The PDK used here is IHP SG13G2 with a modified .lib file: the timing, capacitance and power values were changed, while the .lef, .gds and wire RC files are unchanged. All results below are for the modified .lib, and differ from what the original PDK gives.

**config.mk**
```make
export PLATFORM = ihp-sg13g2
export DESIGN_NAME = div_arbiter
export DESIGN_NICKNAME = d
export VERILOG_FILES = /design/src/rtl/div_arbiter.sv
export SDC_FILE = /design/constraint.sdc
export NUM_CORES = 1
export LEC_CHECK = 0
export BUFFER_PORTS_ARGS = -buffer_cell sg13g2_buf_2
export CORE_MARGIN = 25
export CORE_UTILIZATION = 45
export CTS_CLUSTER_DIAMETER = 40
export DETAILED_ROUTE_END_ITERATION = 8
export GPL_ROUTABILITY_DRIVEN = 0
export LIB_FILES = /design/modified/sg13g2_stdcell_typ_1p20V_25C.lib
export PLACE_DENSITY = 0.88
export SLEW_MARGIN = 40
export SYNTH_ARGS = -nofsm -noshare
export SYNTH_HDL_FRONTEND = slang
export SYNTH_SLANG_ARGS = --single-unit
```
**constraint.sdc**
```tcl
create_clock -name clock -period 1.9 [get_ports clock]
set_input_delay 0.095 -clock clock [delete_from_list [all_inputs] [get_ports clock]]
set_output_delay 0.095 -clock clock [all_outputs]
set_load 0.005 [all_outputs]
```
**src/rtl/div_arbiter.sv**
```systemverilog
// Round-robin sequencer that shares one iterative divider among N requesters and traps b==0.
// Optional macro DIV_ARB_TIMEOUT_EN adds a WAIT watchdog that aborts the divider after TIMEOUT cycles.
module div_arbiter #(
  parameter int N       = 4,
  parameter int W       = 32,
  parameter int TIMEOUT = 64
) (
  input  logic           clock,
  input  logic           reset_n,
  input  logic [N-1:0]   req,
  input  logic [N*W-1:0] req_a,
  input  logic [N*W-1:0] req_b,
  output logic [N-1:0]   gnt,
  output logic [N-1:0]   rsp_valid,
  output logic [W-1:0]   rsp_q,
  output logic [W-1:0]   rsp_r,
  output logic           rsp_err,
  output logic           div_start,
  output logic [W-1:0]   div_a,
  output logic [W-1:0]   div_b,
  output logic           div_abort,
  input  logic           div_done,
  input  logic [W-1:0]   div_q,
  input  logic [W-1:0]   div_r,
  output logic           busy
);

  localparam int PW = (N > 1) ? $clog2(N) : 1;

  typedef enum logic [1:0] {
    S_IDLE  = 2'd0,
    S_ISSUE = 2'd1,
    S_WAIT  = 2'd2,
    S_RESP  = 2'd3
  } state_e;

  state_e        state_q;
  logic [PW-1:0] ptr_q;
  logic [N-1:0]  owner_q;
  logic          zero_q;
  logic [N-1:0]  gnt_q;
  logic [N-1:0]  rsp_valid_q;
  logic [W-1:0]  rsp_q_q;
  logic [W-1:0]  rsp_r_q;
  logic          rsp_err_q;
  logic          div_start_q;
  logic          div_abort_q;
  logic [W-1:0]  div_a_q;
  logic [W-1:0]  div_b_q;
  logic          busy_q;

  logic          win_found_s;
  logic [PW-1:0] win_idx_s;
  logic [PW:0]   scan_s;
  logic [PW-1:0] ptr_d;
  logic [N-1:0]  win_oh_s;
  logic [W-1:0]  win_a_s;
  logic [W-1:0]  win_b_s;
  logic          expire_s;

  // Round-robin search: first requester at or after the pointer, wrapping modulo N.
  always_comb begin
    win_found_s = 1'b0;
    win_idx_s   = '0;
    scan_s      = '0;
    for (int k = 0; k < N; k++) begin
      scan_s = {1'b0, ptr_q} + (PW+1)'(k);
      if (scan_s >= (PW+1)'(N)) begin
        scan_s = scan_s - (PW+1)'(N);
      end else begin
        scan_s = scan_s;
      end
      if (!win_found_s && req[scan_s[PW-1:0]]) begin
        win_found_s = 1'b1;
        win_idx_s   = scan_s[PW-1:0];
      end else begin
        win_found_s = win_found_s;
      end
    end
  end

  // Winner one-hot, its operands and the pointer value that follows it.
  always_comb begin
    win_oh_s = {{(N-1){1'b0}}, 1'b1} << win_idx_s;
    win_a_s  = req_a[win_idx_s*W +: W];
    win_b_s  = req_b[win_idx_s*W +: W];
    if (win_idx_s == PW'(N-1)) begin
      ptr_d = '0;
    end else begin
      ptr_d = win_idx_s + 1'b1;
    end
  end

`ifdef DIV_ARB_TIMEOUT_EN
  localparam int CW = $clog2(TIMEOUT + 1);
  logic [CW-1:0] wait_cnt_q;

  // WAIT-cycle counter; restarts from zero every time WAIT is entered.
  always_ff @(posedge clock or negedge reset_n) begin
    if (!reset_n) begin
      wait_cnt_q <= '0;
    end else if (state_q == S_WAIT) begin
      wait_cnt_q <= wait_cnt_q + 1'b1;
    end else begin
      wait_cnt_q <= '0;
    end
  end

  assign expire_s = (wait_cnt_q == CW'(TIMEOUT - 1));
`else
  // A negative TIMEOUT is meaningless, so this is a constant 0: WAIT never expires.
  assign expire_s = (TIMEOUT < 0);
`endif

  // Sequencer FSM; every output is a register set on the transition into the state it belongs to.
  always_ff @(posedge clock or negedge reset_n) begin
    if (!reset_n) begin
      state_q     <= S_IDLE;
      ptr_q       <= '0;
      owner_q     <= '0;
      zero_q      <= 1'b0;
      gnt_q       <= '0;
      rsp_valid_q <= '0;
      rsp_q_q     <= '0;
      rsp_r_q     <= '0;
      rsp_err_q   <= 1'b0;
      div_start_q <= 1'b0;
      div_abort_q <= 1'b0;
      div_a_q     <= '0;
      div_b_q     <= '0;
      busy_q      <= 1'b0;
    end else begin
      gnt_q       <= '0;
      rsp_valid_q <= '0;
      div_start_q <= 1'b0;
      div_abort_q <= 1'b0;
      case (state_q)
        S_IDLE: begin
          if (win_found_s) begin
            gnt_q       <= win_oh_s;
            owner_q     <= win_oh_s;
            div_a_q     <= win_a_s;
            div_b_q     <= win_b_s;
            zero_q      <= (win_b_s == '0);
            div_start_q <= (win_b_s != '0);
            ptr_q       <= ptr_d;
            state_q     <= S_ISSUE;
            busy_q      <= 1'b1;
          end else begin
            state_q <= S_IDLE;
            busy_q  <= 1'b0;
          end
        end
        // The grant cycle; a zero divisor skips the divider and answers in the following cycle.
        S_ISSUE: begin
          if (zero_q) begin
            rsp_valid_q <= owner_q;
            rsp_q_q     <= '1;
            rsp_r_q     <= div_a_q;
            rsp_err_q   <= 1'b1;
            state_q     <= S_RESP;
          end else begin
            state_q <= S_WAIT;
          end
        end
        S_WAIT: begin
          if (div_done) begin
            rsp_valid_q <= owner_q;
            rsp_q_q     <= div_q;
            rsp_r_q     <= div_r;
            rsp_err_q   <= 1'b0;
            state_q     <= S_RESP;
          end else if (expire_s) begin
            div_abort_q <= 1'b1;
            rsp_valid_q <= owner_q;
            rsp_q_q     <= '0;
            rsp_r_q     <= '0;
            rsp_err_q   <= 1'b1;
            state_q     <= S_RESP;
          end else begin
            state_q <= S_WAIT;
          end
        end
        S_RESP: begin
          state_q <= S_IDLE;
          busy_q  <= 1'b0;
        end
        default: begin
          state_q <= S_IDLE;
          busy_q  <= 1'b0;
        end
      endcase
    end
  end

  assign gnt       = gnt_q;
  assign rsp_valid = rsp_valid_q;
  assign rsp_q     = rsp_q_q;
  assign rsp_r     = rsp_r_q;
  assign rsp_err   = rsp_err_q;
  assign div_start = div_start_q;
  assign div_abort = div_abort_q;
  assign div_a     = div_a_q;
  assign div_b     = div_b_q;
  assign busy      = busy_q;

endmodule

```
**ihp-sg13g2_excerpts/config.mk**
```make
# Some lines of ihp-sg13g2/config.mk
# The design's config.mk overrides what is set with ?=.
export DONT_USE_CELLS += \
sg13g2_lgcp_1 \
sg13g2_sighold \
sg13g2_slgcp_1 \
sg13g2_dfrbp_2
export CORE_MARGIN ?= 17.5
export PLACE_DENSITY ?= 0.65
export MIN_ROUTING_LAYER    ?= Metal2
export MAX_ROUTING_LAYER    ?= Metal5
```
**ihp-sg13g2_excerpts/tech.lef**
```lef
# Some lines of ihp-sg13g2/lef/sg13g2_tech.lef
LAYER Metal1
  TYPE ROUTING ;
  DIRECTION HORIZONTAL ;
  PITCH 0.42 ;
  WIDTH 0.16 ;
END Metal1
LAYER Metal2
  TYPE ROUTING ;
  DIRECTION VERTICAL ;
  PITCH 0.48 ;
  WIDTH 0.20 ;
END Metal2
LAYER Metal3
  TYPE ROUTING ;
  DIRECTION HORIZONTAL ;
  PITCH 0.42 ;
  WIDTH 0.20 ;
END Metal3
LAYER Metal4
  TYPE ROUTING ;
  DIRECTION VERTICAL ;
  PITCH 0.48 ;
  WIDTH 0.20 ;
END Metal4
LAYER Metal5
  TYPE ROUTING ;
  DIRECTION HORIZONTAL ;
  PITCH 0.42 ;
  WIDTH 0.20 ;
END Metal5
# Some lines of ihp-sg13g2/lef/sg13g2_stdcell.lef
SITE CoreSite
  CLASS CORE ;
  SIZE 0.48 BY 3.78 ;
END CoreSite
```
**ihp-sg13g2_excerpts/setRC.tcl**
```tcl
# Some lines of ihp-sg13g2/setRC.tcl
# Resistance in kohm and capacitance in pF, per um of wire. Final timing uses extracted values instead.
set_layer_rc -layer Metal2 -resistance 2.53519E-03 -capacitance 1.69121E-04
set_layer_rc -layer Metal3 -resistance 1.54329E-03 -capacitance 1.82832E-04
set_layer_rc -layer Metal4 -resistance 6.31424E-04 -capacitance 1.66454E-04
set_layer_rc -layer Metal5 -resistance 6.84051E-04 -capacitance 8.57431E-05
set_wire_rc -signal -resistance 2.07259E-03 -capacitance 1.73072E-04
set_wire_rc -clock -resistance 2.48603E-03 -capacitance 1.44812E-04
```
**ihp-sg13g2_excerpts/modified/cells.lib**
```liberty
/* Modified .lib (not the original IHP SG13G2 values) */
/* Excerpt of the modified library that the flow read. It holds, for a selection of cell families,
   the type with the most instances after synthesis of the first run. Some cells of the worst setup
   path after synthesis of the first run are included. Some of that path's arcs have their delay
   table, with only the index points near the path's slews and loads. Of an arc's conditions, only
   those that set its delay on the path are kept. The other tables are samples, cut to their first
   index points. Everything else is left out. */
/* /design/modified/sg13g2_stdcell_typ_1p20V_25C.lib (modified) */
library (sg13g2_stdcell_typ_1p20V_25C) {
  delay_model : table_lookup;
  capacitive_load_unit (1,pf);
  leakage_power_unit : "1pW";
  time_unit : "1ns";
  voltage_unit : "1V";
  nom_voltage : 1.2;
  power_lut_template (POWER_7x7ds1) {
    variable_1 : input_transition_time;
    variable_2 : total_output_net_capacitance;
  }
  lu_table_template (TIMING_DELAY_7x7ds1) {
    variable_1 : input_net_transition;
    variable_2 : total_output_net_capacitance;
  }
  power_lut_template (passive_POWER_7x1ds1) {
    variable_1 : input_transition_time;
  }
  cell (sg13g2_a21oi_1) {
    area : 9.072;
    cell_leakage_power : 124.78;
    pin (Y) {
      direction : "output";
      function : "!((A1*A2)+B1)";
      internal_power () {
        related_pin : "B1";
        rise_power (POWER_7x7ds1) {
          index_1 ("0.0186, 0.0966, 0.174");
          index_2 ("0.001, 0.0234");
          values ( \
            "0.00211659, 0.00253889", \
            "0.00206049, 0.00230401", \
            "0.00220583, 0.00223176" \
          );
        }
      }
    }
    pin (A1) {
      direction : "input";
      capacitance : 0.00316462;
    }
    pin (A2) {
      direction : "input";
      capacitance : 0.00320196;
    }
    pin (B1) {
      direction : "input";
      capacitance : 0.0030222;
    }
  }
  cell (sg13g2_a221oi_1) {
    area : 14.5152;
    pin (Y) {
      direction : "output";
      function : "!((A1*A2)+(B1*B2)+C1)";
      timing () {
        related_pin : "B1";
        timing_sense : negative_unate;
        timing_type : combinational;
        when : "(A1 * !A2 * B2 * !C1)";
        cell_rise (TIMING_DELAY_7x7ds1) {
          index_1 ("0.0186, 0.0966");
          index_2 ("0.001, 0.0234");
          values ( \
            "0.109751, 0.340667", \
            "0.140421, 0.374842" \
          );
        }
      }
    }
    pin (A1) {
      direction : "input";
      capacitance : 0.00311488;
    }
    pin (A2) {
      direction : "input";
      capacitance : 0.00315259;
    }
    pin (B1) {
      direction : "input";
      capacitance : 0.00307076;
    }
    pin (B2) {
      direction : "input";
      capacitance : 0.00317162;
    }
    pin (C1) {
      direction : "input";
      capacitance : 0.0029987;
    }
  }
  cell (sg13g2_and2_1) {
    area : 9.072;
    cell_leakage_power : 123.849;
    pin (X) {
      direction : "output";
      function : "(A*B)";
      timing () {
        related_pin : "A";
        timing_sense : positive_unate;
        timing_type : combinational;
        cell_rise (TIMING_DELAY_7x7ds1) {
          index_1 ("0.0186, 0.0966, 0.174");
          index_2 ("0.001, 0.0234");
          values ( \
            "0.0550269, 0.112118", \
            "0.0817444, 0.139643", \
            "0.0992771, 0.157862" \
          );
        }
      }
    }
    pin (A) {
      direction : "input";
      capacitance : 0.00279682;
    }
    pin (B) {
      direction : "input";
      capacitance : 0.00278973;
    }
  }
  cell (sg13g2_buf_1) {
    area : 7.2576;
    cell_leakage_power : 93.7694;
    pin (X) {
      direction : "output";
      function : "A";
    }
    pin (A) {
      direction : "input";
      capacitance : 0.00228602;
    }
  }
  cell (sg13g2_buf_8) {
    area : 23.5872;
    pin (X) {
      direction : "output";
      function : "A";
      timing () {
        related_pin : "A";
        timing_sense : positive_unate;
        timing_type : combinational;
        cell_rise (TIMING_DELAY_7x7ds1) {
          index_1 ("0.0186, 0.0966, 0.174");
          index_2 ("0.001, 0.1872");
          values ( \
            "0.0664858, 0.153166", \
            "0.111477, 0.199557", \
            "0.140748, 0.231165" \
          );
        }
      }
    }
    pin (A) {
      direction : "input";
      capacitance : 0.00865144;
    }
  }
  cell (sg13g2_dfrbpq_1) {
    area : 48.9888;
    cell_leakage_power : 770.879;
    pin (Q) {
      direction : "output";
      function : "IQ";
      timing () {
        related_pin : "CLK";
        timing_sense : non_unate;
        timing_type : rising_edge;
        cell_rise (TIMING_DELAY_7x7ds1) {
          index_1 ("0.0186, 0.0966");
          index_2 ("0.001, 0.0234");
          values ( \
            "0.126613, 0.17946", \
            "0.157045, 0.210359" \
          );
        }
      }
    }
    pin (CLK) {
      direction : "input";
      capacitance : 0.00376676;
      internal_power () {
        rise_power (passive_POWER_7x1ds1) {
          index_1 ("0.0186, 0.0966, 0.174");
          values ( \
            "0.00883744, 0.0085284, 0.00854952" \
          );
        }
      }
    }
    pin (D) {
      direction : "input";
      capacitance : 0.00193068;
    }
    pin (RESET_B) {
      direction : "input";
      capacitance : 0.00691786;
    }
    ff (IQ,IQN) {
      clear : "RESET_B'";
      clocked_on : "CLK";
      next_state : "D";
    }
  }
  cell (sg13g2_inv_1) {
    area : 5.4432;
    cell_leakage_power : 49.7725;
    pin (Y) {
      direction : "output";
      function : "!(A)";
      timing () {
        related_pin : "A";
        timing_sense : negative_unate;
        timing_type : combinational;
        cell_rise (TIMING_DELAY_7x7ds1) {
          index_1 ("0.0186, 0.0966");
          index_2 ("0.001, 0.0234");
          values ( \
            "0.0170687, 0.0704644", \
            "0.0330617, 0.105725" \
          );
        }
      }
    }
    pin (A) {
      direction : "input";
      capacitance : 0.00367034;
    }
  }
  cell (sg13g2_mux2_1) {
    area : 18.144;
    cell_leakage_power : 263.583;
    pin (X) {
      direction : "output";
      function : "(!S*A0)+(S*A1)";
      timing () {
        related_pin : "A1";
        timing_sense : positive_unate;
        timing_type : combinational;
        cell_rise (TIMING_DELAY_7x7ds1) {
          index_1 ("0.0186, 0.0966, 0.174");
          index_2 ("0.001, 0.0234, 0.039");
          values ( \
            "0.0887726, 0.176618, 0.228985", \
            "0.128256, 0.218065, 0.270619", \
            "0.154729, 0.24757, 0.300288" \
          );
        }
      }
      internal_power () {
        related_pin : "S";
        rise_power (POWER_7x7ds1) {
          index_1 ("0.0186, 0.0966, 0.174");
          index_2 ("0.001, 0.0234, 0.039");
          values ( \
            "0.00989368, 0.0103085, 0.0103385", \
            "0.00979412, 0.0101879, 0.0102516", \
            "0.00976011, 0.0100768, 0.0101439" \
          );
        }
      }
    }
    pin (A0) {
      direction : "input";
      capacitance : 0.00350349;
    }
    pin (A1) {
      direction : "input";
      capacitance : 0.00363461;
    }
    pin (S) {
      direction : "input";
      capacitance : 0.00636339;
    }
  }
  cell (sg13g2_nand2_1) {
    area : 7.2576;
    cell_leakage_power : 79.6207;
    pin (Y) {
      direction : "output";
      function : "!(A*B)";
    }
    pin (A) {
      direction : "input";
      capacitance : 0.00277049;
    }
    pin (B) {
      direction : "input";
      capacitance : 0.002859;
    }
  }
  cell (sg13g2_nand4_1) {
    area : 10.8864;
    pin (Y) {
      direction : "output";
      function : "!(A*B*C*D)";
      timing () {
        related_pin : "D";
        timing_sense : negative_unate;
        timing_type : combinational;
        cell_fall (TIMING_DELAY_7x7ds1) {
          index_1 ("0.0966, 0.174, 0.3294");
          index_2 ("0.001, 0.0234, 0.039");
          values ( \
            "0.0957387, 0.255187, 0.363348", \
            "0.11132, 0.275824, 0.384458", \
            "0.134191, 0.311533, 0.422899" \
          );
        }
      }
    }
    pin (A) {
      direction : "input";
      capacitance : 0.00275619;
    }
    pin (B) {
      direction : "input";
      capacitance : 0.00288993;
    }
    pin (C) {
      direction : "input";
      capacitance : 0.00290791;
    }
    pin (D) {
      direction : "input";
      capacitance : 0.00287937;
    }
  }
  cell (sg13g2_nor2_2) {
    area : 10.8864;
    pin (Y) {
      direction : "output";
      function : "!(A+B)";
      timing () {
        related_pin : "A";
        timing_sense : negative_unate;
        timing_type : combinational;
        cell_rise (TIMING_DELAY_7x7ds1) {
          index_1 ("0.0186, 0.0966");
          index_2 ("0.001, 0.0234");
          values ( \
            "0.0334854, 0.0902726", \
            "0.0533189, 0.116363" \
          );
        }
      }
    }
    pin (A) {
      direction : "input";
      capacitance : 0.00545512;
    }
    pin (B) {
      direction : "input";
      capacitance : 0.00526806;
    }
  }
  cell (sg13g2_nor3_1) {
    area : 9.072;
    cell_leakage_power : 106.494;
    pin (Y) {
      direction : "output";
      function : "!(A+B+C)";
    }
    pin (A) {
      direction : "input";
      capacitance : 0.00283032;
    }
    pin (B) {
      direction : "input";
      capacitance : 0.00284092;
    }
    pin (C) {
      direction : "input";
      capacitance : 0.00272483;
    }
  }
  cell (sg13g2_o21ai_1) {
    area : 9.072;
    cell_leakage_power : 165.898;
    pin (Y) {
      direction : "output";
      function : "!((A1+A2)*B1)";
      timing () {
        related_pin : "A1";
        timing_sense : negative_unate;
        timing_type : combinational;
        cell_rise (TIMING_DELAY_7x7ds1) {
          index_1 ("0.0186, 0.0966, 0.174");
          index_2 ("0.001, 0.0234, 0.039");
          values ( \
            "0.05481, 0.183374, 0.271407", \
            "0.0781856, 0.209946, 0.298211", \
            "0.0933849, 0.232687, 0.321275" \
          );
        }
      }
    }
    pin (A1) {
      direction : "input";
      capacitance : 0.00424815;
    }
    pin (A2) {
      direction : "input";
      capacitance : 0.00420916;
    }
    pin (B1) {
      direction : "input";
      capacitance : 0.00404413;
    }
  }
  cell (sg13g2_or3_1) {
    area : 12.7008;
    cell_leakage_power : 147.527;
    pin (X) {
      direction : "output";
      function : "(A+B+C)";
      timing () {
        related_pin : "A";
        timing_sense : positive_unate;
        timing_type : combinational;
        cell_rise (TIMING_DELAY_7x7ds1) {
          index_1 ("0.0186, 0.0966, 0.174");
          index_2 ("0.001, 0.0234");
          values ( \
            "0.0600375, 0.122943", \
            "0.0980611, 0.161334", \
            "0.123912, 0.1882" \
          );
        }
      }
    }
    pin (A) {
      direction : "input";
      capacitance : 0.00249046;
    }
    pin (B) {
      direction : "input";
      capacitance : 0.00242652;
    }
    pin (C) {
      direction : "input";
      capacitance : 0.00230696;
    }
  }
  cell (sg13g2_tielo) {
    area : 7.2576;
    cell_leakage_power : 46.8569;
    pin (L_LO) {
      direction : "output";
      function : "0";
    }
  }
  cell (sg13g2_xnor2_1) {
    area : 14.5152;
    cell_leakage_power : 173.343;
    pin (Y) {
      direction : "output";
      function : "!(A^B)";
      timing () {
        related_pin : "A";
        timing_sense : non_unate;
        timing_type : combinational;
        cell_rise (TIMING_DELAY_7x7ds1) {
          index_1 ("0.0186, 0.0966, 0.174");
          index_2 ("0.001, 0.0234, 0.039");
          values ( \
            "0.041885, 0.14354, 0.212787", \
            "0.0630921, 0.168309, 0.237837", \
            "0.0762663, 0.189703, 0.259831" \
          );
        }
      }
    }
    pin (A) {
      direction : "input";
      capacitance : 0.00624019;
    }
    pin (B) {
      direction : "input";
      capacitance : 0.00564802;
    }
  }
}
```
(results with the modified .lib)
* Word level (Yosys, flattened, before mapping)
Index checks and enable logic that the tools add are counted.
Operators by class: add/sub/neg operators 8, magnitude comparators 8, equality and inequality tests 6, shifts and indexed selects 3, mux-type cells 43, reductions and logical operators 13
Operators with widths (count):
- 128-bit by 8-bit indexed part select with 32-bit output | 2
- 32-bit 2-to-1 mux | 4
- 32-bit case mux with 2 select lines | 2
- 32-bit logical NOT | 1
- 32-bit nonzero test | 1
- 2-bit 2-to-1 mux | 9
- 1-bit 2-to-1 mux | 16
- 4-bit 2-to-1 mux | 4
- 2-bit by 3-bit < comparator with 1-bit output, second input constant | 4
- 3-bit >= comparator, second input constant | 3
- 1-bit binary-select mux with 2-bit select | 4
- 2-bit case mux with 4 select lines | 1
- 4-bit case mux with 2 select lines | 1
- 2-bit by 1-bit subtractor with 2-bit output, second input constant | 4
- 2-bit by 2-bit adder with 3-bit output, second input constant | 2
- 2-bit equality test, second input constant | 3
- 2-bit != test, second input constant | 2
- 1-bit case mux with 2 select lines | 2
- 2-bit nonzero test | 2
- 1-bit by 2-bit << shifter with 4-bit output, first input constant | 1
- 2-bit by 1-bit adder with 3-bit output, second input constant | 1
- 2-bit by 3-bit >= comparator with 1-bit output, second input constant | 1
- 1-bit logical AND | 3
- 1-bit logical NOT | 3
- 5 further kinds | 5
Storage, ports and cells: bits in registers 148, output and inout port bits 140, word-level logic and storage cells 94

* Logic depth before layout (Yosys ltp)
Gate-level depths: netlist of the first run.
depth in word-level cells 18, gate-level depth with buffers 10, gate-level depth less buffers 8

* Worst setup path after synthesis of the first run
OpenSTA, ideal clock, no wires.
path type register -> register, from register ptr_q[1], to register zero_q, setup time 0.098 ns, arrival time 1.455 ns, required time 1.802 ns, path slack 0.347 ns, cell stages (with the launch flop) 10, period minus slack after synthesis 1.553 ns, cell sequence dfrbpq_1 > mux2_1 > a221oi_1 > buf_4 > buf_8 > mux4_1 > nor4_1 > nand4_1 > nor2_2 > mux2_1
Between the ends: word-level cells in the longest chain between the ends 16, elaborated cells on any way between the ends 40
RTL lines:
- start, declared | line 38 | logic [PW-1:0] ptr_q;
- start signal, assigned | line 146 | ptr_q <= ptr_d;
- parallel branches: the longest is 16 deep, another holds 2-bit by 1-bit adder with 3-bit output
- end signal, assigned | line 144 | zero_q <= (win_b_s == '0);
- end, declared | line 40 | logic zero_q;
Parallel ways; which one is timed is not known. The select of a mux whose other input is x is not followed. A chain may end at the register's enable or synchronous reset.

* Worst setup path in the final report of the first run
from register ptr_q[1], to register div_a_q[8] (netlist: div_a[8])
Between the ends: word-level cells in the longest chain between the ends 15, elaborated cells on any way between the ends 39
RTL lines:
- parallel branches: the longest is 15 deep, another holds 2-bit by 1-bit adder with 3-bit output
- end signal, assigned | line 142 | div_a_q <= win_a_s;
- end, declared | line 48 | logic [W-1:0] div_a_q;
Parallel ways; which one is timed is not known. The select of a mux whose other input is x is not followed.

* Use of the excerpt's cells after synthesis of the first run
Cells by type:
- dfrbpq_1 | count 148, area of all instances 7250.3 um^2
- a21oi_1 | count 67, area of all instances 607.8 um^2
- mux2_1 | count 66, area of all instances 1197.5 um^2
- nand2_1 | count 37, area of all instances 268.5 um^2
- o21ai_1 | count 35, area of all instances 317.5 um^2
- buf_1 | count 35, area of all instances 254.0 um^2
- inv_1 | count 35, area of all instances 190.5 um^2
- nor3_1 | count 34, area of all instances 308.4 um^2
- and2_1 | count 32, area of all instances 290.3 um^2
- buf_8 | count 7, area of all instances 165.1 um^2
- a221oi_1 | count 2, area of all instances 29.0 um^2
- nand4_1 | count 2, area of all instances 21.8 um^2
- xnor2_1 | count 1, area of all instances 14.5 um^2
- or3_1 | count 1, area of all instances 12.7 um^2
- nor2_2 | count 1, area of all instances 10.9 um^2
- tielo | count 1, area of all instances 7.3 um^2
- other types (12) | count 109, area of all instances 3073.6 um^2
- all cells | count 613, area of all instances 14019.9 um^2

* Cell delays on the worst setup path before layout of the first run
OpenSTA, ideal clock, no wires.
Launch: path type register -> register, clock arrival at the launching flip-flop 0.0000 ns
Arc by arc:
- dfrbpq_1 | pins CLK -> Q, edge in and out rise -> rise, input slew 0.0000 ns, fanout 4, load capacitance 0.0184 pF, arc delay 0.1604 ns
- mux2_1 | pins S -> X, edge in and out rise -> fall, input slew 0.0681 ns, fanout 1, load capacitance 0.0031 pF, arc delay 0.1991 ns
- a221oi_1 | pins B1 -> Y, edge in and out fall -> rise, input slew 0.0420 ns, fanout 1, load capacitance 0.0039 pF, arc delay 0.1490 ns
- buf_4 | pins A -> X, edge in and out rise -> rise, input slew 0.1362 ns, fanout 6, load capacitance 0.0567 pF, arc delay 0.2078 ns
- buf_8 | pins A -> X, edge in and out rise -> rise, input slew 0.0893 ns, fanout 10, load capacitance 0.0639 pF, arc delay 0.1370 ns
- mux4_1 | pins S1 -> X, edge in and out rise -> fall, input slew 0.0563 ns, fanout 2, load capacitance 0.0064 pF, arc delay 0.1720 ns
- nor4_1 | pins B -> Y, edge in and out fall -> rise, input slew 0.0587 ns, fanout 1, load capacitance 0.0030 pF, arc delay 0.1256 ns
- nand4_1 | pins D -> Y, edge in and out rise -> fall, input slew 0.0992 ns, fanout 1, load capacitance 0.0055 pF, arc delay 0.1283 ns
- nor2_2 | pins A -> Y, edge in and out fall -> rise, input slew 0.0944 ns, fanout 2, load capacitance 0.0065 pF, arc delay 0.0682 ns
- mux2_1 | pins A1 -> X, edge in and out rise -> rise, input slew 0.0489 ns, fanout 1, load capacitance 0.0019 pF, arc delay 0.1077 ns
End of the path: arrival time 1.4550 ns, required time 1.8020 ns, path slack 0.3470 ns

(results with the modified .lib)
==> results of run 1 <==
[layout make-up]
class | count | area (sq um)
clock buffers | 61 | 1680
fillers | 1198 | 9150
inverters | 35 | 191
multi-input cells | 375 | 5860
flip-flops and latches | 148 | 7250
tie cells | 1 | 7.26
repair buffers | 656 | 6410
[worst min-delay path by stage]
stage                    start           end  slack (ns)
detailed placement  owner_q[2]  rsp_valid[2]        0.22
floorplan              reset_n          busy        0.17
global placement    owner_q[1]  rsp_valid[1]        0.22
finish               req_a[39]      div_a[7]        0.05
global route         req_a[52]     div_a[20]       0.007
CTS                  req_a[52]     div_a[20]        0.01
[stage by stage]
step | util | cell area, sq um
2_1_floorplan | - | 14000
5_1_grt | 0.700 | 21400
3_5_place_dp | 0.608 | 18600
6_report | 0.700 | 21400
4_1_cts | 0.698 | 21300
3_3_place_gp | 0.608 | 18600
[timing repair]
action,CTS,global route
endpoints found under the hold margin,68,0
hold buffers,66,0
resized for setup,1,9
setup buffers,0,4
endpoints found under the setup margin,1,17
[cell families (layout without fill, tap and decap cells)]
logic type / count (synthesis) / after routing
AO/OA/AOI/OAI: 109 / 109
other: 1 / 1
flip-flops: 148 / 148
XOR/XNOR: 2 / 2
AND/OR/NAND/NOR: 134 / 134
buffers and inverters: 89 / 752
multiplexers: 130 / 130
[critical path, cell delays in order (launching register included)]
cell and delay [ns]:
dfrbpq_1 0.19, mux2_1 0.22, a221oi_1 0.20, buf_2 0.19, buf_8 0.12, buf_2 0.17, buf_4 0.19, mux4_1 0.31
mux2_1 0.17
[synthesized netlist by cell type]
cell	number
dfrbpq_1	148
a21oi_1	67
mux2_1	66
mux4_1	64
nand2_1	37
buf_1	35
inv_1	35
o21ai_1	35
nor3_1	34
and2_1	32
nor4_1	10
buf_8	7
nor2b_1	7
buf_2	6
nor2_1	6
a21o_1	5
buf_16	5
a221oi_1	2
nand4_1	2
nor2b_2	2
buf_4	1
nand2_2	1
nand2b_1	1
nor2_2	1
or3_1	1
tielo	1
xnor2_1	1
xor2_1	1
[where the power goes]
| part | switching, mW | internal (mW) |
|---|---|---|
| logic | 2.78 | 3.58 |
| registers | 0.707 | 4.94 |
| clock network | 1.26 | 2.87 |
[registers in the layout, indices dropped and copies added, names as in the netlist]
register	flops
rsp_q	32
rsp_r	32
zero_q	1
busy	1
owner_q	4
rsp_err	1
div_a	32
state_q	2
rsp_valid	4
div_start	1
gnt	4
ptr_q	2
div_b	32
[layer usage]
| layer | global-route usage | vias up | routed length, um |
|---|---|---|---|
| Metal4 | 0.0118 | 4 | 3240 |
| Metal3 | 0.196 | 381 | 22300 |
| Metal2 | 0.328 | 3874 | 26500 |
| Metal1 | - | 3744 | - |
| Metal5 | 0 | - | 12 |
==> results.json, run 1 <==
{
  "status": "finished with violations",
  "violations": "fanout limit",
  "cp.arrival_ns": 2.19,
  "worstMarginPinSlew_ns": 0.367,
  "numPlacedInstances": 1145,
  "core-area_sq_um": 30500,
  "drt-pass1-iter-count": 4,
  "ant_nets": 0,
  "layout-drive-gt1-share": 0.440,
  "dp_slack_ns": -0.000702,
  "reg2reg_depth": 8,
  "synth_xor_area_frac": 0.00207,
  "cp_max_fo": 8,
  "ys_top_cells_by_area": "dfrbpq_1, mux4_1, mux2_1, a21oi_1, o21ai_1",
  "root_buffer": "buf_8",
  "stdcell_count": 1276,
  "ctsLongestPathBuffers": 3,
  "power.density_cell_area_nw_per_um2": 754,
  "drv_cap": 0,
  "r2r_end": "div_a[8]",
  "drv_slew": 0,
  "power_leakage_nw": 731,
  "vias": 8003,
  "area_delta_synth_final_pct": 52.6,
  "yosys.area_share.simple": 0.0837,
  "tap_cells": 0,
  "holdPathStages": 3,
  "r2r_slack_ns": 0.06,
  "start_util": 0.459,
  "crit_type": "flip-flop to flip-flop",
  "final_common_cell": "buf_2",
  "hold_violations": 0,
  "grt_pass1_vias": 8284,
  "relSlewSlack": 0.854,
  "drt_drc_violations_left": 0,
  "portBuffers": 465,
  "setup.worst_path.start": "ptr_q[1]",
  "wl_per_cell_um": 40.8,
  "synthMuxAreaShare": 0.259,
  "antenna_found_initial": 0,
  "worst_setup_path_end_kind": "flip-flop",
  "n_antenna_cell": 0,
  "layout_common_cells": "buf_2, dfrbpq_1, buf_1",
  "cts.clk_slew.worst_paths_ns": 0.04,
  "fin_crit_ns": 1.84,
  "chipHeight_um": 227,
  "routed_via_density": 6.27,
  "synth_comb_area_leader": "multiplexers",
  "synth-seq-cells": 148,
  "synth_cells": 613,
  "htreeDepth": 5,
  "synth_cell_type_count": 28,
  "drv_fanout": 1,
  "max_freq_mhz": 543,
  "power.total_mw": 16.1,
  "grt_first_pass_wirelength_mm": 71.9,
  "synth.cell_area_sq_um": 14000,
  "clock_sinks": 148,
  "dieArea_sq_um": 51300,
  "cp_data_required_time_ns": 2.25,
  "avgSynthCellArea_sq_um": 22.9,
  "synth_compound_area_frac": 0.0726,
  "worst_slack_ns": 0.0588,
  "die_w_um": 227,
  "peakVddDrop_v": 0.0133,
  "cts_tree": "built",
  "ios": 467,
  "totalWireLength_mm": 52.0,
  "reg2reg_from": "ptr_q[1]",
  "finalSetupTns_ns": 0,
  "post-route-period-util": 0.969,
  "grt_max_degree": 17,
  "tritoncts.num_buffers": 49,
  "rows": 46,
  "grt_overflow": 0,
  "fin_skew_ns": 0.00775,
  "drt_iter0_drc": 602,
  "hold_ws_ns": 0.0462,
  "synth_top_cell_by_area": "dfrbpq_1",
  "grtUsageTotal": 0.130,
  "dp_hpwl_mm": 40.6,
  "rsz0062_at_grt": "yes",
  "endpoint": "div_a[8]",
  "yosysWarnings": 1,
  "syn_nets": 940,
  "netlist.area_leader.share": 0.517,
  "clk_latency_ns": 0.45,
  "cp-start-kind": "flip-flop",
  "final_nets": 1593,
  "report.final.setup_viol": 0,
  "hold_path.class": "input pin to flip-flop",
  "yosysSeqAreaShare": 0.517
}
(Power assumes the default switching activity.)
==> run 2: changes to the inputs <==
--- a/config.mk
+++ b/config.mk
@@ -8,6 +8,7 @@
 export BUFFER_PORTS_ARGS = -buffer_cell sg13g2_buf_2
 export CORE_MARGIN = 25
 export CORE_UTILIZATION = 45
+export CTS_BUF_LIST = sg13g2_buf_8 sg13g2_buf_16
 export CTS_CLUSTER_DIAMETER = 40
 export DETAILED_ROUTE_END_ITERATION = 8
 export GPL_ROUTABILITY_DRIVEN = 0
==> constraint.sdc (replaced) <==
create_clock -name clock -period 1.9 [get_ports clock]
set_input_delay 0 -clock clock [delete_from_list [all_inputs] [get_ports clock]]
set_output_delay 0 -clock clock [all_outputs]
set_load 0.005 [all_outputs]
(results with the modified .lib)
==> results.json, run 2 (synthesized netlist as in run 1, its figures left out) <==
{
  "status": "finished with violations",
  "violations": "fanout limit, setup timing",
  "tap_cells": 0,
  "fill_cells": 912,
  "n_antenna_cell": 0,
  "die_w_um": 227,
  "layout-drive-gt1-share": 0.384,
  "ios": 467,
  "dp_slack_ns": -0.00461,
  "drv_cap": 0,
  "p_clk_frac": 0.234,
  "finalSetupTns_ns": -0.933,
  "fin_crit_ns": 2.19,
  "htreeDepth": 5,
  "power.density_cell_area_nw_per_um2": 694,
  "portBuffers": 465,
  "power.switching_mw": 5.49,
  "ctsLongestPathBuffers": 3,
  "worst_slack_ns": -0.289,
  "grt_pass1_vias": 9500,
  "intPower_mw": 11.6,
  "ant_nets": 0,
  "drt-pass1-iter-count": 5,
  "grtUsageTotal": 0.167,
  "reg2reg_depth": 10,
  "clock_sinks": 148,
  "fin_skew_ns": 0.0102,
  "cp.arrival_ns": 2.54,
  "power_switching_share": 0.320,
  "cp_slowest_stage_delay_ns": 0.33,
  "drv_slew": 0,
  "hold_path.class": "input pin to flip-flop",
  "rows": 46,
  "power.total_mw": 17.1,
  "layout_common_cells": "buf_2, dlygate4sd3_1, dfrbpq_1",
  "relSlewSlack": 0.820,
  "tritoncts.num_buffers": 49,
  "hold_violations": 0,
  "post-route-period-util": 1.15,
  "start_util": 0.459,
  "crit_chain": "mux2_1, a221oi_1, buf_4, buf_4, mux4_1, nor4_2, nand4_1, nor2_2, buf_1, nor2_1",
  "routed_via_density": 6.90,
  "pwr-share-seq": 0.335,
  "cp_top_family": "simple AND/OR/NAND/NOR gates",
  "cts.clk_slew.worst_paths_ns": 0.04,
  "peakVddDrop_v": 0.00873,
  "cp-start-kind": "flip-flop",
  "drt_drc_violations_left": 0,
  "wl_per_cell_um": 47.8,
  "rsz0062_at_grt": "yes",
  "cts_tree": "built",
  "drv_fanout": 1,
  "crit_slowest_cell": "a221oi_1",
  "core-area_sq_um": 30500,
  "report.final.setup_viol": 15,
  "final_nets": 1790,
  "chipHeight_um": 227,
  "clk_latency_ns": 0.46,
  "cp_data_required_time_ns": 2.25,
  "cp_max_fo": 7,
  "worst-path-buf-inv": 3,
  "antenna_found_initial": 0,
  "crit_type": "flip-flop to flip-flop",
  "grt_first_pass_wirelength_mm": 90.5,
  "dieArea_sq_um": 51300,
  "max_freq_mhz": 457,
  "power_leakage_nw": 639,
  "dp_hpwl_mm": 40.6,
  "worstMarginPinSlew_ns": 0.451,
  "root_buffer": "buf_8",
  "grt_max_degree": 17,
  "dpl_cell_area_sq_um": 18600,
  "final_common_cell": "buf_2",
  "grt_overflow": 0,
  "final_util": 0.808,
  "fin_area_sq_um": 24700,
  "power_frac_comb": 0.431,
  "vias": 10200,
  "crit_path_frequent_cell": "buf_4",
  "worst_setup_path_end_kind": "flip-flop",
  "holdPathStages": 3,
  "area_delta_synth_final_pct": 76.1,
  "totalWireLength_mm": 70.3,
  "drt_iter0_drc": 964,
  "crit_cells": 10
}
[run 2: final cells by class]
cell class,count,area (sq um),share of cell area
repair buffers,853,9730,0.394
flip-flops and latches,148,7250,0.294
multi-input cells,375,5930,0.240
clock buffers,49,1500,0.0609
inverters,35,191,0.00772
clock inverters,12,65.3,0.00265
tie cells,1,7.26,0.000294
[run 2: worst paths after layout]
| path | end | slack, ns | startpoint |
|---|---|---|---|
| min | div_b[12] | 0.02 | req_b[44] |
| max reg2reg | div_start | -0.29 | ptr_q[1] |
| max | div_start | -0.29 | ptr_q[1] |
| max in group asynchronous | busy | 0.89 | reset_n |
| min in group asynchronous | rsp_r[3] | 0.24 | reset_n |
| min reg2reg | rsp_valid[2] | 0.22 | owner_q[2] |
[run 2: worst reg2reg max path, stage delays in order (launching register included)]
cell and delay (ns):
dfrbpq_2 0.17, mux2_1 0.21, a221oi_1 0.33, buf_4 0.27, buf_4 0.17, mux4_1 0.24
nor4_2 0.17, nand4_1 0.24, nor2_2 0.12, buf_1 0.11, nor2_1 0.05
[run 2: through the flow]
step	hold slack [ns]	cells
global route	-0.0233	1473
finish	0.0199	1473
global placement	0.183	1141
detailed placement	0.187	1141
floorplan	0.0786	613
CTS	-0.0387	1444
[run 2: routing by layer]
metal	global-route usage	routed length [um]	up-vias
Metal1	-	-	4144
Metal5	0	45	-
Metal2	0.430	33300	5012
Metal3	0.219	26400	999
Metal4	0.0490	10600	14
[run 2: power by group through the flow]
stage / registers (mW) / clock network, mW / logic [mW]
2_1_floorplan: 5.42 / 0 / 3.92
3_3_place_gp: 5.59 / 0 / 5.97
3_5_place_dp: 5.62 / 0 / 6.14
4_1_cts: 5.61 / 3.91 / 6.58
5_1_grt: 5.82 / 4.16 / 7.69
6_report: 5.74 / 4.02 / 7.38
[run 2: timing repair]
| item | CTS | global route |
|---|---|---|
| hold buffers | 241 | 10 |
| resized for setup | 1 | 31 |
| endpoints found under the hold margin | 125 | 10 |
| setup buffers | 1 | 19 |
| setup endpoints to repair | 1 | 37 |
| pin swaps | 0 | 5 |
==> run 3: changes to the inputs <==
==> constraint.sdc (replaced) <==
create_clock -name clock -period 2.7 [get_ports clock]
set_input_delay 0 -clock clock [delete_from_list [all_inputs] [get_ports clock]]
set_output_delay 0 -clock clock [all_outputs]
set_load 0.005 [all_outputs]
(results with the modified .lib)
==> results.json, run 3 (synthesized netlist as in run 1, its figures left out) <==
{
  "power.total_mw": 11.8,
  "cp_slowest_stage_delay_ns": 0.44,
  "chipHeight_um": 227,
  "worst-path-buf-inv": 3,
  "crit_slowest_cell": "dlygate4sd3_1",
  "wl_metal2_mm": 30.5,
  "layout-drive-gt1-share": 0.396,
  "reg2reg_depth": 10,
  "peakVddDrop_v": 0.0107,
  "status": "finished with violations",
  "cp.arrival_ns": 3.05,
  "drt_drc_violations_left": 0,
  "endpoint": "div_start",
  "ant_nets": 0,
  "power.density_cell_area_nw_per_um2": 511,
  "reg2reg_from": "ptr_q[1]",
  "wl_per_cell_um": 43.7,
  "grt_overflow": 0,
  "portBuffers": 465,
  "fin_skew_ns": 0.0258,
  "core-area_sq_um": 30500,
  "hold_path.class": "input pin to flip-flop",
  "worst_setup_path_end_kind": "flip-flop",
  "clk_latency_ns": 0.47,
  "post-route-period-util": 0.989,
  "max_freq_mhz": 374,
  "ctsLongestPathBuffers": 3,
  "totalWireLength_mm": 60.3,
  "hold_violations": 0,
  "wl_metal4_mm": 6.04,
  "postCtsSetupRepairBufs": 0,
  "holdPathStages": 3,
  "setup.worst_path.start": "ptr_q[1]",
  "power_leakage_nw": 685,
  "drt_iter0_drc": 882,
  "cp_max_fo": 7,
  "r2r_slack_ns": 0.03,
  "drv_fanout": 1,
  "crit_cells": 10,
  "root_buffer": "buf_8",
  "start_util": 0.459,
  "cp-start-kind": "flip-flop",
  "fill_cells": 1049,
  "metal3_length_mm": 23.7,
  "cp_top_family": "buffers and inverters",
  "layout_common_cells": "buf_2, dlygate4sd3_1, dfrbpq_1",
  "grt_max_degree": 17,
  "grt_pass1_vias": 8857,
  "tap_cells": 0,
  "cp_data_required_time_ns": 3.07,
  "fin_crit_ns": 2.67,
  "tritoncts.num_buffers": 49,
  "dp_hpwl_mm": 40.2,
  "worstMarginPinSlew_ns": 0.503,
  "dieArea_sq_um": 51300,
  "n_antenna_cell": 0,
  "drt-pass1-iter-count": 4,
  "cts_tree": "built",
  "final_nets": 1697,
  "vias": 9066,
  "area_delta_synth_final_pct": 64.9,
  "rows": 46,
  "crit_type": "flip-flop to flip-flop",
  "grtUsageTotal": 0.148,
  "ios": 467,
  "antenna_found_initial": 0,
  "violations": "fanout limit",
  "drv_cap": 0,
  "hold_ws_ns": 0.0206,
  "drv_slew": 0,
  "htreeDepth": 5,
  "r2r_end": "div_start",
  "report.final.setup_viol": 0,
  "relSlewSlack": 0.800,
  "crit_chain": "mux2_1, a221oi_1, buf_2, buf_1, mux4_1, nor4_1, nand4_1, nor2_2, nor2_1, dlygate4sd3_1",
  "clock_sinks": 148,
  "die_w_um": 227,
  "final_common_cell": "buf_2",
  "cts.clk_slew.worst_paths_ns": 0.03,
  "routed_via_density": 6.57,
  "grt_first_pass_wirelength_mm": 81.2
}
## run 3: final cells by class
type,instances,area [sq um],area share
sequential,148,7250,0.314
multi-input combinational,375,5860,0.253
clock buffer,49,1500,0.0651
inverter,35,191,0.00824
timing repair buffer,760,8250,0.357
clock inverter,12,65.3,0.00282
tie,1,7.26,0.000314
## run 3: repair_timing
item,CTS,global route
hold buffers,190,3
resized for setup,0,9
endpoints found under the hold margin,131,2
setup endpoints to repair,0,30
## run 3: worst min-delay path, stage by stage
cell    delay, ns
buf_2        0.07
mux4_1       0.23
mux2_1       0.13
## run 3: worst min path at each step
stage | startpoint | endpoint | slack [ns]
2_1_floorplan | reset_n | busy | 0.08
3_3_place_gp | div_q[31] | rsp_q[31] | 0.18
3_5_place_dp | div_q[17] | rsp_q[17] | 0.19
4_1_cts | req_b[64] | div_b[0] | 0.002
5_1_grt | req_b[0] | div_b[0] | -0.06
6_report | req_b[0] | div_b[0] | 0.02
## run 3: where the power goes
group	internal [mW]	switching, mW
sequential	3.47	0.520
combinational	2.94	2.11
clock	1.87	0.909
total	8.28	3.54
## run 3: layer usage
| layer | part of all wire | vias up | track usage |
|---|---|---|---|
| Metal3 | 0.39 | 650 | 0.203 |
| Metal2 | 0.51 | 4465 | 0.394 |
| Metal1 | - | 3941 | - |
| Metal5 | 0.0013 | - | 0 |
| Metal4 | 0.10 | 10 | 0.0184 |
## run 3: stage by stage
step                      cells  setup slack, ns  TNS (ns)  utilization  instance area [sq um]
after floorplan             613             1.15         0            -                  14000
after global placement     1126            0.558         0        0.602                  18400
after detailed placement   1126            0.508         0        0.602                  18400
after CTS                  1377           0.0281         0        0.755                  23100
after global routing       1380          -0.0910    -0.964        0.757                  23100
final                      1380           0.0286         0        0.757                  23100
